--- config.mk ---
export PLATFORM = asap7
export DESIGN_NAME = wgt_feeder_flat
export DESIGN_NICKNAME = d
export VERILOG_FILES = /design/src/rtl/wgt_feeder_pkg.sv /design/src/rtl/wgt_feeder_if.sv /design/src/rtl/wgt_bank_rf.sv /design/src/rtl/wgt_feeder.sv /design/src/flat_wrapper.sv
export SDC_FILE = /design/constraint.sdc
export NUM_CORES = 1
export LEC_CHECK = 0
export BUFFER_PORTS_ARGS = -buffer_cell BUFx2_ASAP7_75t_R
export CAP_MARGIN = 10
export CORE_ASPECT_RATIO = 1.25
export CORE_MARGIN = 1
export CORE_UTILIZATION = 60
export CORNER = WC
export CTS_BUF_LIST = BUFx2_ASAP7_75t_R
export DETAILED_ROUTE_END_ITERATION = 8
export GPL_TIMING_DRIVEN = 0
export HOLD_SLACK_MARGIN = 6.0
export PLACE_DENSITY = 0.87
export SYNTH_ARGS = -nofsm -noshare
export SYNTH_HDL_FRONTEND = slang
export SYNTH_SLANG_ARGS = --single-unit
--- constraint.sdc ---
# times in ps, capacitances in fF
create_clock -name clk -period 610 [get_ports clk]
set_input_delay 30.5 -clock clk [delete_from_list [all_inputs] [get_ports clk]]
set_output_delay 30.5 -clock clk [all_outputs]
set_load 5 [all_outputs]
--- src/rtl/wgt_feeder_pkg.sv ---
// Shared constants, FSM encoding and lane helpers for the weight feeder.
package wgt_feeder_pkg;

  localparam int unsigned KSIZE      = 3;
  localparam int unsigned DW         = 8;
  localparam int unsigned LANE_W     = DW;
  localparam int unsigned NBEAT      = KSIZE * KSIZE;
  localparam int unsigned BEAT_W     = $clog2(NBEAT);
  localparam int unsigned COL_W      = (KSIZE > 1) ? $clog2(KSIZE) : 1;
  localparam int unsigned LANES_W    = KSIZE * LANE_W;
  localparam int unsigned LANE_IDX_W = $clog2(LANES_W);

  // One kernel column, lane r at bits [r*LANE_W +: LANE_W]
  typedef logic [LANES_W-1:0] lanes_t;

  typedef enum logic [1:0] {
    ST_IDLE = 2'd0,
    ST_WAIT = 2'd1,
    ST_FEED = 2'd2
  } feed_state_t;

  // Extract lane r from a packed column
  function automatic logic [LANE_W-1:0] lane_slice(input lanes_t v, input int unsigned r);
    return v[LANE_IDX_W'(r * LANE_W) +: LANE_W];
  endfunction

endpackage

--- src/rtl/wgt_feeder_if.sv ---
// DMA load stream, feed request and lane-side outputs of the weight feeder.
interface wgt_feeder_if;
  import wgt_feeder_pkg::*;

  logic                 in_valid;
  logic signed [DW-1:0] in_data;
  logic                 in_ready;
  logic                 feed_req;
  logic                 wgt_read;
  lanes_t               wgt_out;
  logic                 feed_busy;
  logic                 feed_done;
  logic [1:0]           bank_full;

  modport master (
    output in_valid, in_data, feed_req,
    input  in_ready, wgt_read, wgt_out, feed_busy, feed_done, bank_full
  );

  modport slave (
    input  in_valid, in_data, feed_req,
    output in_ready, wgt_read, wgt_out, feed_busy, feed_done, bank_full
  );

endinterface

--- src/rtl/wgt_bank_rf.sv ---
// Two-bank kernel store: raster-order write port, one-column-wide read port.
module wgt_bank_rf
  import wgt_feeder_pkg::*;
(
  input  logic              clk,
  input  logic              we,
  input  logic              wbank,
  input  logic [BEAT_W-1:0] waddr,
  input  logic [DW-1:0]     wdata,
  input  logic              rbank,
  input  logic [COL_W-1:0]  rcol,
  output lanes_t            rdata_c
);

  logic [DW-1:0] mem [2][NBEAT];

  // Write one raster-order beat into the selected bank
  always_ff @(posedge clk) begin
    if (we) begin
      mem[wbank][waddr] <= wdata;
    end
  end

  // Gather column rcol: lane r reads element r*KSIZE+rcol
  always_comb begin
    rdata_c = '0;
    for (int r = 0; r < KSIZE; r++) begin
      rdata_c[LANE_IDX_W'(r * LANE_W) +: LANE_W] =
        mem[rbank][BEAT_W'(r * KSIZE) + BEAT_W'(rcol)];
    end
  end

endmodule

--- src/rtl/wgt_feeder.sv ---
// Ping-pong kernel loader and column-by-column replay into the weight lanes.
module wgt_feeder
  import wgt_feeder_pkg::*;
(
  input  logic        clk,
  input  logic        rst_n,
  input  logic        stall,
  wgt_feeder_if.slave bus
);

  feed_state_t       state_q, state_d;
  logic [1:0]        bank_full_q, bank_full_d;
  logic              wr_bank_q, wr_bank_d;
  logic              rd_bank_q, rd_bank_d;
  logic [BEAT_W-1:0] beat_q, beat_d;
  logic [COL_W-1:0]  col_q, col_d;
  logic              pending_q, pending_d;
  logic              wgt_read_q, wgt_read_d;
  lanes_t            wgt_out_q;
  logic              feed_busy_q, feed_busy_d;
  logic              feed_done_q, feed_done_d;
  logic              in_ready_q, in_ready_d;

  logic              wr_fire_c;
  logic              load_last_c;
  logic              start_c;
  logic              rd_full_c;
  logic              col_last_c;
  logic              load_col_c;
  logic              release_c;
  lanes_t            rf_col_c;

  assign wr_fire_c   = bus.in_valid & in_ready_q;
  assign load_last_c = wr_fire_c & (beat_q == BEAT_W'(NBEAT - 1));
  assign start_c     = bus.feed_req | pending_q;
  assign rd_full_c   = bank_full_q[rd_bank_q];
  assign col_last_c  = (col_q == COL_W'(KSIZE - 1));

  wgt_bank_rf u_rf (
    .clk     (clk),
    .we      (wr_fire_c),
    .wbank   (wr_bank_q),
    .waddr   (beat_q),
    .wdata   (bus.in_data),
    .rbank   (rd_bank_q),
    .rcol    (col_d),
    .rdata_c (rf_col_c)
  );

  // Load side: beat counter, bank fill and write-bank toggle; ignores stall
  always_comb begin
    beat_d      = beat_q;
    wr_bank_d   = wr_bank_q;
    bank_full_d = bank_full_q;
    if (wr_fire_c) begin
      beat_d = load_last_c ? '0 : beat_q + BEAT_W'(1);
    end
    if (load_last_c) begin
      bank_full_d[wr_bank_q] = 1'b1;
      wr_bank_d              = ~wr_bank_q;
    end
    if (release_c) begin
      bank_full_d[rd_bank_q] = 1'b0;
    end
    // A bank released this cycle becomes writable one cycle later
    in_ready_d = ~bank_full_q[wr_bank_d];
  end

  // Feed FSM state register
  always_ff @(posedge clk or negedge rst_n) begin
    if (!rst_n) begin
      state_q <= ST_IDLE;
    end else begin
      state_q <= state_d;
    end
  end

  // Feed FSM next-state logic
  always_comb begin
    state_d = state_q;
    case (state_q)
      ST_IDLE: if (start_c)    state_d = rd_full_c ? ST_FEED : ST_WAIT;
      ST_WAIT: if (rd_full_c)  state_d = ST_FEED;
      ST_FEED: if (!stall && col_last_c) state_d = ST_IDLE;
      default: state_d = ST_IDLE;
    endcase
  end

  // Feed FSM outputs: column sequencing, request queueing, done/release
  always_comb begin
    pending_d   = pending_q;
    col_d       = col_q;
    wgt_read_d  = wgt_read_q;
    feed_busy_d = feed_busy_q;
    feed_done_d = 1'b0;
    load_col_c  = 1'b0;
    release_c   = 1'b0;
    rd_bank_d   = rd_bank_q;
    case (state_q)
      ST_IDLE: begin
        if (start_c) begin
          pending_d   = 1'b0;
          feed_busy_d = 1'b1;
          if (rd_full_c) begin
            wgt_read_d = 1'b1;
            col_d      = '0;
            load_col_c = 1'b1;
          end
        end
      end
      ST_WAIT: begin
        if (bus.feed_req) pending_d = 1'b1;
        if (rd_full_c) begin
          wgt_read_d = 1'b1;
          col_d      = '0;
          load_col_c = 1'b1;
        end
      end
      ST_FEED: begin
        if (bus.feed_req) pending_d = 1'b1;
        if (!stall) begin
          if (col_last_c) begin
            wgt_read_d  = 1'b0;
            feed_done_d = 1'b1;
            feed_busy_d = 1'b0;
            release_c   = 1'b1;
            rd_bank_d   = ~rd_bank_q;
          end else begin
            col_d      = col_q + COL_W'(1);
            load_col_c = 1'b1;
          end
        end
      end
      default: begin
        wgt_read_d  = 1'b0;
        feed_busy_d = 1'b0;
      end
    endcase
  end

  // Datapath and status registers
  always_ff @(posedge clk or negedge rst_n) begin
    if (!rst_n) begin
      bank_full_q <= '0;
      wr_bank_q   <= 1'b0;
      rd_bank_q   <= 1'b0;
      beat_q      <= '0;
      col_q       <= '0;
      pending_q   <= 1'b0;
      wgt_read_q  <= 1'b0;
      wgt_out_q   <= '0;
      feed_busy_q <= 1'b0;
      feed_done_q <= 1'b0;
      in_ready_q  <= 1'b1;
    end else begin
      bank_full_q <= bank_full_d;
      wr_bank_q   <= wr_bank_d;
      rd_bank_q   <= rd_bank_d;
      beat_q      <= beat_d;
      col_q       <= col_d;
      pending_q   <= pending_d;
      wgt_read_q  <= wgt_read_d;
      feed_busy_q <= feed_busy_d;
      feed_done_q <= feed_done_d;
      in_ready_q  <= in_ready_d;
      if (load_col_c) begin
        wgt_out_q <= rf_col_c;
      end
    end
  end

  assign bus.in_ready  = in_ready_q;
  assign bus.wgt_read  = wgt_read_q;
  assign bus.wgt_out   = wgt_out_q;
  assign bus.feed_busy = feed_busy_q;
  assign bus.feed_done = feed_done_q;
  assign bus.bank_full = bank_full_q;

endmodule
--- src/flat_wrapper.sv ---
// flat-port wrapper written by rule: the top's interface ports become plain ports
module wgt_feeder_flat import wgt_feeder_pkg::*;
  (clk, rst_n, stall, bus_in_valid, bus_in_data, bus_feed_req, bus_in_ready, bus_wgt_read, bus_wgt_out, bus_feed_busy, bus_feed_done, bus_bank_full);
  wgt_feeder_if bus_i ();
  input  logic clk;
  input  logic rst_n;
  input  logic stall;
  input wire logic [$bits(bus_i.in_valid)-1:0] bus_in_valid;
  input wire logic [$bits(bus_i.in_data)-1:0] bus_in_data;
  input wire logic [$bits(bus_i.feed_req)-1:0] bus_feed_req;
  output wire logic [$bits(bus_i.in_ready)-1:0] bus_in_ready;
  output wire logic [$bits(bus_i.wgt_read)-1:0] bus_wgt_read;
  output wire logic [$bits(bus_i.wgt_out)-1:0] bus_wgt_out;
  output wire logic [$bits(bus_i.feed_busy)-1:0] bus_feed_busy;
  output wire logic [$bits(bus_i.feed_done)-1:0] bus_feed_done;
  output wire logic [$bits(bus_i.bank_full)-1:0] bus_bank_full;
  assign bus_i.in_valid = bus_in_valid;
  assign bus_i.in_data = bus_in_data;
  assign bus_i.feed_req = bus_feed_req;
  assign bus_in_ready = bus_i.in_ready;
  assign bus_wgt_read = bus_i.wgt_read;
  assign bus_wgt_out = bus_i.wgt_out;
  assign bus_feed_busy = bus_i.feed_busy;
  assign bus_feed_done = bus_i.feed_done;
  assign bus_bank_full = bus_i.bank_full;
  wgt_feeder u_core (.clk(clk), .rst_n(rst_n), .stall(stall), .bus(bus_i));
endmodule
# == Word-level counts from Yosys, hierarchy flattened ==
# Memories as Yosys holds them, arrays and structs flattened.
# Index checks and enable logic that the tools add are counted.
# classes
addsub,4
mul,0
n_div,0
order_cmp,10
eq_ne,10
n_shift,0
n_mux,53
n_bitwise,15
reduce_logical,13
# ops
cell,count
binary-select mux 8 bit (select 4 bit),3
2-to-1 mux 72 bit,1
2-to-1 mux 8 bit,7
demux 8 bit (select 4 bit),1
2-to-1 mux 1 bit,22
>= comparator 5 bit (second input constant),4
2-to-1 mux 2 bit,10
one-hot mux 2 bit (3 select lines),2
AND reduction 3 bit,4
!= test 2 x 1 -> 1 bit (second input constant),5
NOT 4 -> 5 bit,2
one-hot mux 1 bit (3 select lines),3
less-than comparator 1 x 2 -> 1 bit (second input constant),3
less-than comparator 5 x 1 -> 1 bit (second input constant),1
NOT 1 bit,5
NOT 2 -> 5 bit,1
NOT 3 -> 5 bit,1
adder 3 x 2 -> 4 bit (first input constant),1
adder 4 x 1 -> 4 bit (second input constant),1
== test 2 bit (second input constant),2
== test 4 bit (second input constant),1
logical AND 1 bit,4
2-to-1 mux 4 bit,1
AND reduction 4 bit,1
16 further kinds,19
# totals
ff_bits,41
latchBits,0
mem_bits_rw,144
mem_bits_ro,0
input_bits,13
output_inout_bits,30
n_memories,1
# memory_table
memory,words,word_bits,read_ports,rd_clocked_by_memory_dff,write_ports,line,source
u_core.u_rf.mem,2,72,1,0,1,wgt_bank_rf.sv:15,logic [DW-1:0] mem [2][NBEAT];

# == Depth between registers and ports, before layout ==
# Gate-level depths: netlist of the first run.
# depth
depth_word,10
ltp_mapped,9

# == Cells and area by module ==
# Synthesis of the first run repeated with hierarchy kept, for this count alone.
# unflattened
hier_cells,1026
area_unflattened_um2,133.669
# modules_own_cells
module,n_inst,cells_per_inst,area_per_inst_um2,seq_area_each_um2
wgt_bank_rf,1,799,101.870,41.990
wgt_feeder,1,227,31.799,15.542

# == Worst setup path after synthesis of the first run ==
# Ideal clock, no wire load.
# synth_path
path_type,reg2reg
from,reg u_core.state_q[1]
to,reg u_core.wgt_out_q[15] (netlist: u_core.bus.wgt_out[15])
t_arrival_ps,441.7
slack_ps,133.9
path_stages_with_launch,10
synth_period_minus_slack_ps,476.1
cell_sequence,DFFASRHQNx1 BUFx6f OR2x2 OR3x1 AO22x2 NAND2x2 BUFx6f BUFx3 AO221x1 AO31x2
# synth_between
elab_chain_len,7
# synth_rtl
element,line,source
start: declaration,wgt_feeder.sv:11,"feed_state_t state_q, state_d;"
start signal: assignment,wgt_feeder.sv:74,state_q <= state_d;
== test 2 bit (tied with other cells),wgt_feeder.sv:99,case (state_q)
one-hot mux 2 bit (3 select lines),wgt_feeder.sv:99,
adder 2 x 2 -> 3 bit,wgt_bank_rf.sv:29,mem[rbank][BEAT_W'(r * KSIZE) + BEAT_W'(rcol)];
NOT 3 -> 5 bit (not written as such),wgt_bank_rf.sv:29,
binary-select mux 8 bit (select 4 bit),wgt_bank_rf.sv:29,
2-to-1 mux 8 bit (not written as such) (2 in series),wgt_bank_rf.sv:29,
end signal: assignment,wgt_feeder.sv:167,wgt_out_q <= rf_col_c;
end: declaration,wgt_feeder.sv:19,lanes_t wgt_out_q;
# Parallel ways exist; a longest one is shown, timed or not. The select of a mux whose other input is x is not followed.
# A chain may end at the register's enable or synchronous reset.

# == Worst setup path after layout of the first run ==
# layout_path
from,reg u_core.rd_bank_q
to,reg u_core.wgt_out_q[4] (netlist: u_core.bus.wgt_out[4])
# layout_between
elab_chain_len,9
# layout_rtl
element,line,source
start: declaration,wgt_feeder.sv:14,"logic rd_bank_q, rd_bank_d;"
start signal: assignment,wgt_feeder.sv:158,rd_bank_q <= rd_bank_d;
2-to-1 mux 1 bit (not written as such) (*) (2 in series),wgt_feeder.sv:36,assign rd_full_c = bank_full_q[rd_bank_q];
2-to-1 mux 2 bit (*),"wgt_feeder.sv:104, wgt_feeder.sv:113",
2-to-1 mux 2 bit,wgt_feeder.sv:101,if (start_c) begin
one-hot mux 2 bit (3 select lines) (*),wgt_feeder.sv:99,
net u_core.col_d[1],wgt_feeder.sv:16,"logic [COL_W-1:0] col_q, col_d;"
NOT 2 -> 5 bit (not written as such) (*),wgt_bank_rf.sv:29,
binary-select mux 8 bit (select 4 bit) (*),wgt_bank_rf.sv:29,
2-to-1 mux 8 bit (not written as such) (*) (2 in series),wgt_bank_rf.sv:29,
# Mark *: on every way through the listed nets, which the timed path passes. The rest lies on a longest branch. The select of a mux whose other input is x is not followed.

==> impl_metrics.tcl, run 1 <==
set metrics [dict create \
    cp-start-kind "flip-flop" \
    first_global_vias 8287 \
    multi_input_area_um2 60.04 \
    hold_slack_ps 18.97 \
    syn_inst 945 \
    grt_pass1_wl_mm 4.388 \
    cts_buffers 17 \
    ys_async_sr_fraction_pct 22.16 \
    hold_violations 0 \
    drive_above_1_share_pct 35.57 \
    hpwl_mm 2.042 \
    clk_latency_ps 140 \
    grt_max_degree 41 \
    finalPower_w 0.001529 \
    m4_length_um 379 \
    cts-root-buf "BUFx2" \
    worst-path-max-fanout 10 \
    irDropWorstVdd_mv 3.235 \
    gp_congestion 0.6242 \
    leakage_nw 1518 \
    synth_fa_ha_area_share_pct 0 \
    start_util_pct 60.62 \
    wl_m2_um 919 \
    crit_required_ps 717 \
    grtUsagem2_pct 28.06 \
    via_count 9216 \
    power_density_nw_per_um2 10760 \
    reg2reg_slack_ps 47 \
    arrival_ps 669 \
    fp.dieW_um 15.05 \
    nets 1102 \
    synth-xor-area-share_pct 0.5020 \
    rows 60 \
    drt_iter0_markers 275 \
    tns_ps 0 \
    cts_sinks 185 \
    seqCellArea_um2 57.53 \
    drc 0 \
    path_cells "INVx2 > AO21x2 > AO221x1 > BUFx6f > NOR2x1 > BUFx3 > OA211x2 > AOI211x1" \
    firstDrtPassIters 5 \
    ios 43 \
    finalCriticalPeriod_ps 562.6 \
    status "finished, final reports clean" \
    finalClockSkew_ps 12.68 \
    grt.busiest_layer "M3" \
    syn_area_um2 127.8 \
    maxSlewHeadroom_pct 55.69 \
    yosysTopAreaCell "DFFHQNx1" \
    criticalPathCategory "reg -> reg" \
    cts_max_level 4 \
    synth_comb_area_leader "compound AO/OA/AOI/OAI gates" \
    syn_avg_cell_area_um2 0.1352 \
    vias_per_cell 7.542 \
    io_buffers 35 \
    gr-total-overflow 0 \
    track_usage_pct 12.79 \
    fin_crit_sh_pct 92.23 \
    worst_pin_slew_ps 141.8 \
    wl_per_cell_um 2.389 \
    grt_use_m4_pct 2.573 \
    ys_seq_elements 185 \
    crit_slowest_cell "DFFASRHQNx1" \
    clk_pin_slew_worst_paths_ps 74 \
    rsz0062_at_grt "false" \
    m3_usage_pct 28.50 \
    wl_m3_mm 1.545 \
    synth_top_area_share_pct 32.86 \
    ant_nets 0 \
    hold_class "in -> reg" \
    yosys.cell_types.count 36 \
    synth_compound_area_share_pct 25.97 \
    cp-end-kind "flip-flop" \
    synthToLayoutAreaGrowth_pct 11.20 \
    core_um2 210.8 \
    cts_tree "done" \
    synth_area_leaders "DFFHQNx1 (33%), DFFASRHQNx1 (12%), AO21x1 (8.1%)" \
    ys_seq_area_share_pct 45.02 \
    dieHeight_um 18.32 \
    routed_wl_mm 2.919 \
    cpPeakStageDelay_ps 135 \
    critPathTopFamily "compound AO/OA/AOI/OAI gates" \
    post-cts-setup-buffer-count 0 \
    cts_hold_buf 48 \
    diodes 0 \
    setup_viol 0 \
    nFillCells 1072 \
    fmax_mhz 1777 \
    cap_violations 0 \
    slew_violations 0 \
    synth-simple-area-share_pct 20.51 \
    dieArea_um2 275.7 \
    synthFlopType "DFFHQNx1" \
    yosysWarnings 1 \
    clockBufferDepth 2 \
    critPathBufInv 3 \
]
-- worst paths after layout --
path                                          end                   from  depth (start not counted)
min reg2reg                 u_core.bus.wgt_out[3]  u_core.bus.wgt_out[3]                          1
max                         u_core.bus.wgt_out[4]       u_core.rd_bank_q                          8
max in group asynchronous        u_core.rd_bank_q                  rst_n                          9
max reg2reg                 u_core.bus.wgt_out[4]       u_core.rd_bank_q                          8
min in group asynchronous     u_core.bus.in_ready                  rst_n                          8
min                        u_core.u_rf.mem[0][17]         bus_in_data[1]                          5
-- cell usage in the layout, fill, tap and decap left out, drive strengths merged, types with 3 or more instances in the layout --
cell type / Yosys / final
AND2: 60 / 60
AND3: 11 / 11
AND4: 8 / 8
AO21: 120 / 120
AO221: 36 / 36
AO31: 3 / 3
AOI21: 20 / 20
AOI211: 8 / 8
AOI22: 4 / 4
BUF: 87 / 191
DFFASRHQN: 41 / 41
DFFHQN: 144 / 144
INV: 68 / 80
NAND2: 106 / 106
NOR2: 90 / 90
OA21: 68 / 68
OA211: 34 / 34
OAI21: 5 / 5
OR2: 8 / 8
OR3: 6 / 6
OR4: 4 / 4
TIEHI: 1 / 41
XNOR2: 4 / 4
-- cell type report --
cell class,instances,area share [%]
timing repair buffer,85,4.412
tie,41,1.262
clock inverter,13,0.9952
inverter,68,2.144
sequential,185,40.48
multi-input combinational,604,42.25
clock buffer,19,0.9747
buffer,87,5.017
tap,120,2.462
-- stage by stage --
| step | util [%] | setup WS (ps) | cells | instance area [um2] |
|---|---|---|---|---|
| finish | 67.41 | 47.37 | 1222 | 142.1 |
| global route | 67.41 | 30.93 | 1222 | 142.1 |
| CTS | 67.34 | 47.88 | 1220 | 142.0 |
| detailed placement | 64.32 | 65.06 | 1140 | 135.6 |
| global placement | 64.32 | 66.28 | 1140 | 135.6 |
| floorplan | - | 133.9 | 985 | 129.5 |
-- flip-flops by register name (all words and copies together) (netlist names), 2 cells and up --
signal                flops
u_core.beat_q             4
u_core.u_rf.mem         144
u_core.bus.bank_full      2
u_core.state_q            2
u_core.bus.wgt_out       24
u_core.col_q              2
-- Yosys cell counts (8+ instances only) --
cell	n
DFFHQNx1	144
AO21x1	119
NAND2x1	105
NOR2x1	90
BUFx2	69
OA21x2	68
INVx1	63
AND2x2	60
DFFASRHQNx1	41
AO221x1	36
OA211x2	34
AOI21x1	20
AND3x1	11
BUFx3	11
AND4x1	8
AOI211x1	8
OR2x2	8
-- cell families (layout without fill, tap and decap cells) --
group           Yosys count  after routing
buf+inv                 155            272
other cells               1             41
flops                   185            185
compound gates          304            304
xor+xnor                  4              4
simple gates            296            296
-- worst register-to-register path: stages (launching register included) --
cell and delay, ps:
DFFASRHQNx1 135, INVx2 65, AO21x2 63, AO221x1 50, BUFx6f 36, NOR2x1 42, BUFx3 53, OA211x2 64
AOI211x1 22
-- layer usage --
| layer | share of wire (%) | up-vias |
|---|---|---|
| M5 | 2.5 | 0 |
| M7 | 0 | - |
| M2 | 31 | 5005 |
| M4 | 13 | 64 |
| M6 | 0 | 0 |
| M1 | - | 3419 |
| M3 | 53 | 728 |
-- report_power, final --
part / internal [W] / switching, W
clock network: 0.0000356 / 0.000102
registers: 0.000524 / 0.0000973
logic: 0.000387 / 0.000382
Note: power is estimated with default switching activity, not from simulation.
==> run 2, diff against run 1 <==
--- a/config.mk
+++ b/config.mk
@@ -12,10 +12,13 @@
 export CORE_UTILIZATION = 60
 export CORNER = WC
 export CTS_BUF_LIST = BUFx2_ASAP7_75t_R
+export CTS_CLUSTER_DIAMETER = 30
 export DETAILED_ROUTE_END_ITERATION = 8
 export GPL_TIMING_DRIVEN = 0
 export HOLD_SLACK_MARGIN = 6.0
 export PLACE_DENSITY = 0.87
 export SYNTH_ARGS = -nofsm -noshare
 export SYNTH_HDL_FRONTEND = slang
+export SYNTH_HIERARCHICAL = 1
+export SYNTH_MINIMUM_KEEP_SIZE = 0
 export SYNTH_SLANG_ARGS = --single-unit
==> impl_metrics.tcl, run 2 <==
set metrics [dict create \
    reg2reg_slack_ps 3 \
    first_global_vias 8563 \
    yosys.cell_types.count 38 \
    wl_m2_um 960 \
    cpPeakStageDelay_ps 138 \
    finalCriticalPeriod_ps 607.2 \
    cts_sinks 185 \
    yosys-top-cells-count "NAND2x1 (201), DFFHQNx1 (144), INVx1 (144)" \
    diodes 0 \
    core_um2 218.8 \
    cts_max_level 4 \
    leakage_nw 1706 \
    yosysMostFrequentCell "NAND2x1" \
    routed_wl_mm 2.849 \
    arrival_ps 744 \
    ys_async_sr_fraction_pct 22.16 \
    finalClockSkew_ps 15.81 \
    nFillCells 1106 \
    ios 43 \
    setup_viol 0 \
    reg2reg_to "u_core/bus.wgt_out[0]" \
    final_cell_mix "NAND2x1 (201), INVx1 (145), DFFHQNx1 (144)" \
    drc 0 \
    maxSlewHeadroom_pct 52.07 \
    worst_path_most_repeated_cell "INVx1" \
    clockBufferDepth 2 \
    final_cell_area_um2 148.3 \
    worst-path-stages 11 \
    power_density_nw_per_um2 10560 \
    syn_avg_cell_area_um2 0.1303 \
    worst-path-max-fanout 10 \
    synthFlopType "DFFHQNx1" \
    synthToLayoutAreaGrowth_pct 10.92 \
    gr-total-overflow 0 \
    cp-start-kind "flip-flop" \
    rows 61 \
    yosysWarnings 34 \
    syn_area_um2 133.7 \
    wl_m3_mm 1.495 \
    status "finished, final reports clean" \
    largest-register "u_core/u_rf/mem" \
    reg2reg_depth 11 \
    cp-end-kind "flip-flop" \
    crit_required_ps 747 \
    largest_reg_flops 144 \
    cts_tree "done" \
    dpl_cell_area_um2 141.5 \
    drt_iter0_markers 224 \
    synth_area_leaders "DFFHQNx1 (31%), NAND2x1 (13%), DFFASRHQNx1 (12%)" \
    vias_per_cell 7.246 \
    irDropWorstVdd_mv 3.854 \
    multi_input_area_um2 60.46 \
    fin_util_pct 67.77 \
    slew_violations 0 \
    ant_nets 0 \
    tns_ps 0 \
    cts_buffers 17 \
    grt_pass1_wl_mm 4.370 \
    layout_commonest_cell "NAND2x1" \
    top_layer "M5" \
    clk_latency_ps 139 \
    nets 1186 \
    hpwl_mm 1.999 \
    r2r-start "u_core/state_q[0]" \
    hold_violations 0 \
    grt_max_degree 41 \
    criticalPathCategory "reg -> reg" \
    finalPower_w 0.001565 \
    io_buffers 34 \
    worst_pin_slew_ps 153.4 \
    gp_congestion 0.6419 \
    fin_crit_sh_pct 99.55 \
    yosysTopAreaCell "DFFHQNx1" \
    hold_class "in -> reg" \
    fmax_mhz 1647 \
    seqCellArea_um2 57.53 \
    crit_start "u_core/state_q[0]" \
    syn_inst 1026 \
    dieArea_um2 286.9 \
    track_usage_pct 12.26 \
    m4_length_um 329 \
    start_util_pct 61.10 \
    fp.dieW_um 15.35 \
    ys_seq_elements 185 \
    cts-root-buf "BUFx2" \
    critPathTopFamily "compound AO/OA/AOI/OAI gates" \
    wl_per_cell_um 2.180 \
    clk_pin_slew_worst_paths_ps 71 \
    path_cells "BUFx2 > AND2x2 > AO21x1 > OA21x2 > INVx1 > NOR2x1 > BUFx3 > OA211x2 > OR4x1 > INVx1 > OAI22x1" \
    critPathBufInv 4 \
    via_count 9470 \
    drive_above_1_share_pct 37.89 \
    synth_top_area_share_pct 31.41 \
    ys_seq_area_share_pct 43.04 \
    crit_slowest_cell "DFFASRHQNx1" \
    dieHeight_um 18.69 \
    firstDrtPassIters 5 \
    cap_violations 0 \
    crit_end "u_core/bus.wgt_out[0]" \
]
[run 2: final cells by class]
| type | count | share of cell area (%) |
|---|---|---|
| clock inverters | 14 | 0.9539 |
| inverters | 147 | 4.376 |
| tie cells | 41 | 1.210 |
| multi-input cells | 605 | 40.78 |
| repair buffers | 88 | 4.435 |
| clock buffers | 17 | 0.8359 |
| well taps | 122 | 2.399 |
| plain buffers | 88 | 6.205 |
| flip-flops and latches | 185 | 38.80 |
[run 2: through the flow]
step	hold slack (ps)	setup WS [ps]	std cells
after floorplan	-12.34	64.48	1066
after global placement	89.71	1.751	1222
after detailed placement	91.34	-0.2340	1222
after CTS	6.168	1.398	1303
after global routing	6.857	-1.639	1307
final	15.55	2.765	1307
[run 2: report_power, final]
| part | total [W] | internal (W) | switching [W] |
|---|---|---|---|
| combinational | 0.000867 | 0.000430 | 0.000436 |
| clock | 0.000132 | 0.0000326 | 0.0000999 |
| sequential | 0.000566 | 0.000486 | 0.0000793 |
[run 2: what timing repair did]
| action | in CTS | in global routing |
|---|---|---|
| hold endpoints to repair | 157 | 3 |
| setup buffers | 1 | 2 |
| hold buffers | 49 | 2 |
| endpoints found under the setup margin | 10 | 23 |
[run 2: worst register-to-register path, stage by stage, from the launching register on]
cell and delay, ps:
DFFASRHQNx1 138, BUFx2 52, AND2x2 34, AO21x1 31, OA21x2 47, INVx1 26, NOR2x1 43, BUFx3 57
OA211x2 62, OR4x1 65, INVx1 29, OAI22x1 24
[run 2: cells by family (layout without fill, tap and decap cells)]
kind of cell              count (synthesis)  in the layout  share of synthesized area, %
AOI/OAI and AO/OA                       313            313                         25.31
and+or+nand+nor                         288            288                         19.45
buffers and inverters                   235            354                         11.69
DFF                                     185            185                         43.04
xor gates and xnor gates                  4              4                        0.4799
other                                     1             41                       0.03272
[run 2: metal layers]
layer / global-route usage, % / up-vias
M2: 27.87 / 5078
M3: 26.67 / 696
M6: 0 / 0
M1: - / 3624
M7: 0 / -
M4: 2.374 / 72
M5: 2.545 / 0
[run 2: how the worst min path moves through the flow]
stage	startpoint	endpoint	slack, ps	cells past startpoint
floorplan	rst_n	u_core/bus.in_ready	-12	0
global placement	u_core/pending_q	u_core/pending_q	90	1
CTS	bus_feed_req	u_core/state_q[0]	6	5
finish	bus_in_valid	u_core/beat_q[0]	16	6
global route	bus_in_valid	u_core/beat_q[0]	7	6
detailed placement	u_core/pending_q	u_core/pending_q	91	1
==> run 3, diff against run 2 <==
--- a/config.mk
+++ b/config.mk
@@ -8,7 +8,7 @@
 export BUFFER_PORTS_ARGS = -buffer_cell BUFx2_ASAP7_75t_R
 export CAP_MARGIN = 10
 export CORE_ASPECT_RATIO = 1.25
-export CORE_MARGIN = 1
+export CORE_MARGIN = 1.5
 export CORE_UTILIZATION = 60
 export CORNER = WC
 export CTS_BUF_LIST = BUFx2_ASAP7_75t_R
==> impl_metrics.tcl, run 3 (same netlist as run 2, synthesis figures left out) <==
set metrics [dict create \
    via_count 9488 \
    cp-start-kind "flip-flop" \
    cts_max_level 4 \
    crit_required_ps 711 \
    gr-total-overflow 0 \
    power_density_nw_per_um2 10560 \
    largest_reg_flops 144 \
    criticalPathCategory "reg -> reg" \
    hold_class "in -> async" \
    clk_pin_slew_worst_paths_ps 71 \
    start_util_pct 60.85 \
    hpwl_mm 2.044 \
    wl_per_cell_um 2.207 \
    slew_violations 0 \
    core_um2 219.7 \
    gp_congestion 0.5944 \
    layout_commonest_cell "NAND2x1" \
    largest-register "u_core/u_rf/mem" \
    cts-root-buf "BUFx2" \
    cap_violations 0 \
    finalCriticalPeriod_ps 601.5 \
    grt_max_degree 41 \
    cp-end-kind "flip-flop" \
    nets 1187 \
    cts_sinks 185 \
    fin_crit_sh_pct 98.61 \
    grt_pass1_wl_mm 4.459 \
    finalClockSkew_ps 14.72 \
    clk_latency_ps 140 \
    arrival_ps 703 \
    rows 61 \
    drive_above_1_share_pct 38.08 \
    setup_viol 0 \
    irDropWorstVdd_mv 3.705 \
    rsz0062_at_grt "true" \
    cts_tree "done" \
    ant_nets 0 \
    worst_pin_slew_ps 150.9 \
    r2r-start "u_core/rd_bank_q" \
    reg2reg_depth 13 \
    pre_cts_ws_ps -5.649 \
    tns_ps 0 \
    firstDrtPassIters 4 \
    dieHeight_um 19.69 \
    io_buffers 34 \
    first_global_vias 8489 \
    crit_start "u_core/rd_bank_q" \
    finalPower_w 0.001572 \
    drt_iter0_markers 273 \
    fmax_mhz 1662 \
    diodes 0 \
    status "finished, final reports clean" \
    worst_slack_ps 8.450 \
    leakage_nw 1712 \
    vias_per_cell 7.248 \
    hold_slack_ps 18.53 \
    maxSlewHeadroom_pct 52.84 \
    dieArea_um2 321.9 \
    cts_buffers 17 \
    routed_wl_mm 2.889 \
    synthToLayoutAreaGrowth_pct 11.43 \
    worst-path-max-fanout 10 \
    drc 0 \
    track_usage_pct 10.92 \
    ios 43 \
    hold_violations 0 \
    final_cell_mix "NAND2x1 (201), BUFx2 (146), INVx1 (144), DFFHQNx1 (144), OA21x2 (141)" \
    fp.dieW_um 16.35 \
    clockBufferDepth 2 \
]
==> run 3: changes by cell type in the layout (fill, tap and decap cells not counted), sizes merged <==
cell,before,now
BUF,193,197
CKINVDC,1,3
INV,160,156
==> run 3: timing repair <==
action                                  in CTS  in global routing
endpoints found under the hold margin      176                  1
pin swaps                                    0                  0
hold buffers                                51                  1
setup buffers                                1                  2
endpoints found under the setup margin       3                  9
==> run 3: path summary, 6_finish.rpt <==
kind / endpoint / slack [ps]
min in group clk: u_core/state_q[1] / 22
max reg2reg: u_core/bus.wgt_out[13] / 8
max in group asynchronous: u_core/beat_q[0] / 479
min: u_core/bus.in_ready / 19
max: u_core/bus.wgt_out[13] / 8
min reg2reg: u_core/pending_q / 90
==> run 3: area by class of cell <==
class                   count  area, um2
flip-flops and latches    185      57.53
fillers                  1098      70.73
clock buffers              20      1.458
repair buffers             89      6.634
tie cells                  41      1.793
inverters                 147      6.488
plain buffers              88      9.258
clock inverters            12      1.764
multi-input cells         605      60.46
well taps                 122      3.558
==> run 3: report_power, final <==
part	internal, W	switching (W)	total [W]
Combinational	0.000431	0.000435	0.000867
Sequential	0.000486	0.0000804	0.000567
Clock	0.0000364	0.000102	0.000138
Total	0.000953	0.000617	0.00157
==> run 3: metrics by stage <==
| stage | utilization, % | cells | area, um2 |
|---|---|---|---|
| finish | 67.80 | 1309 | 148.9 |
| global route | 67.80 | 1309 | 148.9 |
| CTS | 67.66 | 1306 | 148.6 |
| detailed placement | 64.39 | 1222 | 141.5 |
| global placement | 64.39 | 1222 | 141.5 |
| floorplan | - | 1066 | 135.4 |
==> run 3: metal layers <==
layer / routed length [um] / vias up / share of wire [%] / track usage (%)
M1: - / 3627 / - / -
M2: 969 / 5144 / 34 / 24.36
M3: 1498 / 661 / 52 / 23.54
M4: 340 / 56 / 12 / 2.232
M5: 81 / 0 / 2.8 / 2.827
M6: 0 / 0 / 0 / 0
M7: 0 / - / 0 / 0
==> run 3: critical path, cell delays in order, from the launching register on <==
cell	delay [ps]
DFFASRHQNx1	106
BUFx4f	43
NAND2x2	20
OAI21x1	23
AO221x1	56
AO32x1	50
BUFx2	41
NOR2x1	38
BUFx3	48
OA211x2	47
AO21x1	27
OR3x1	29
INVx1	16
OAI22x1	18
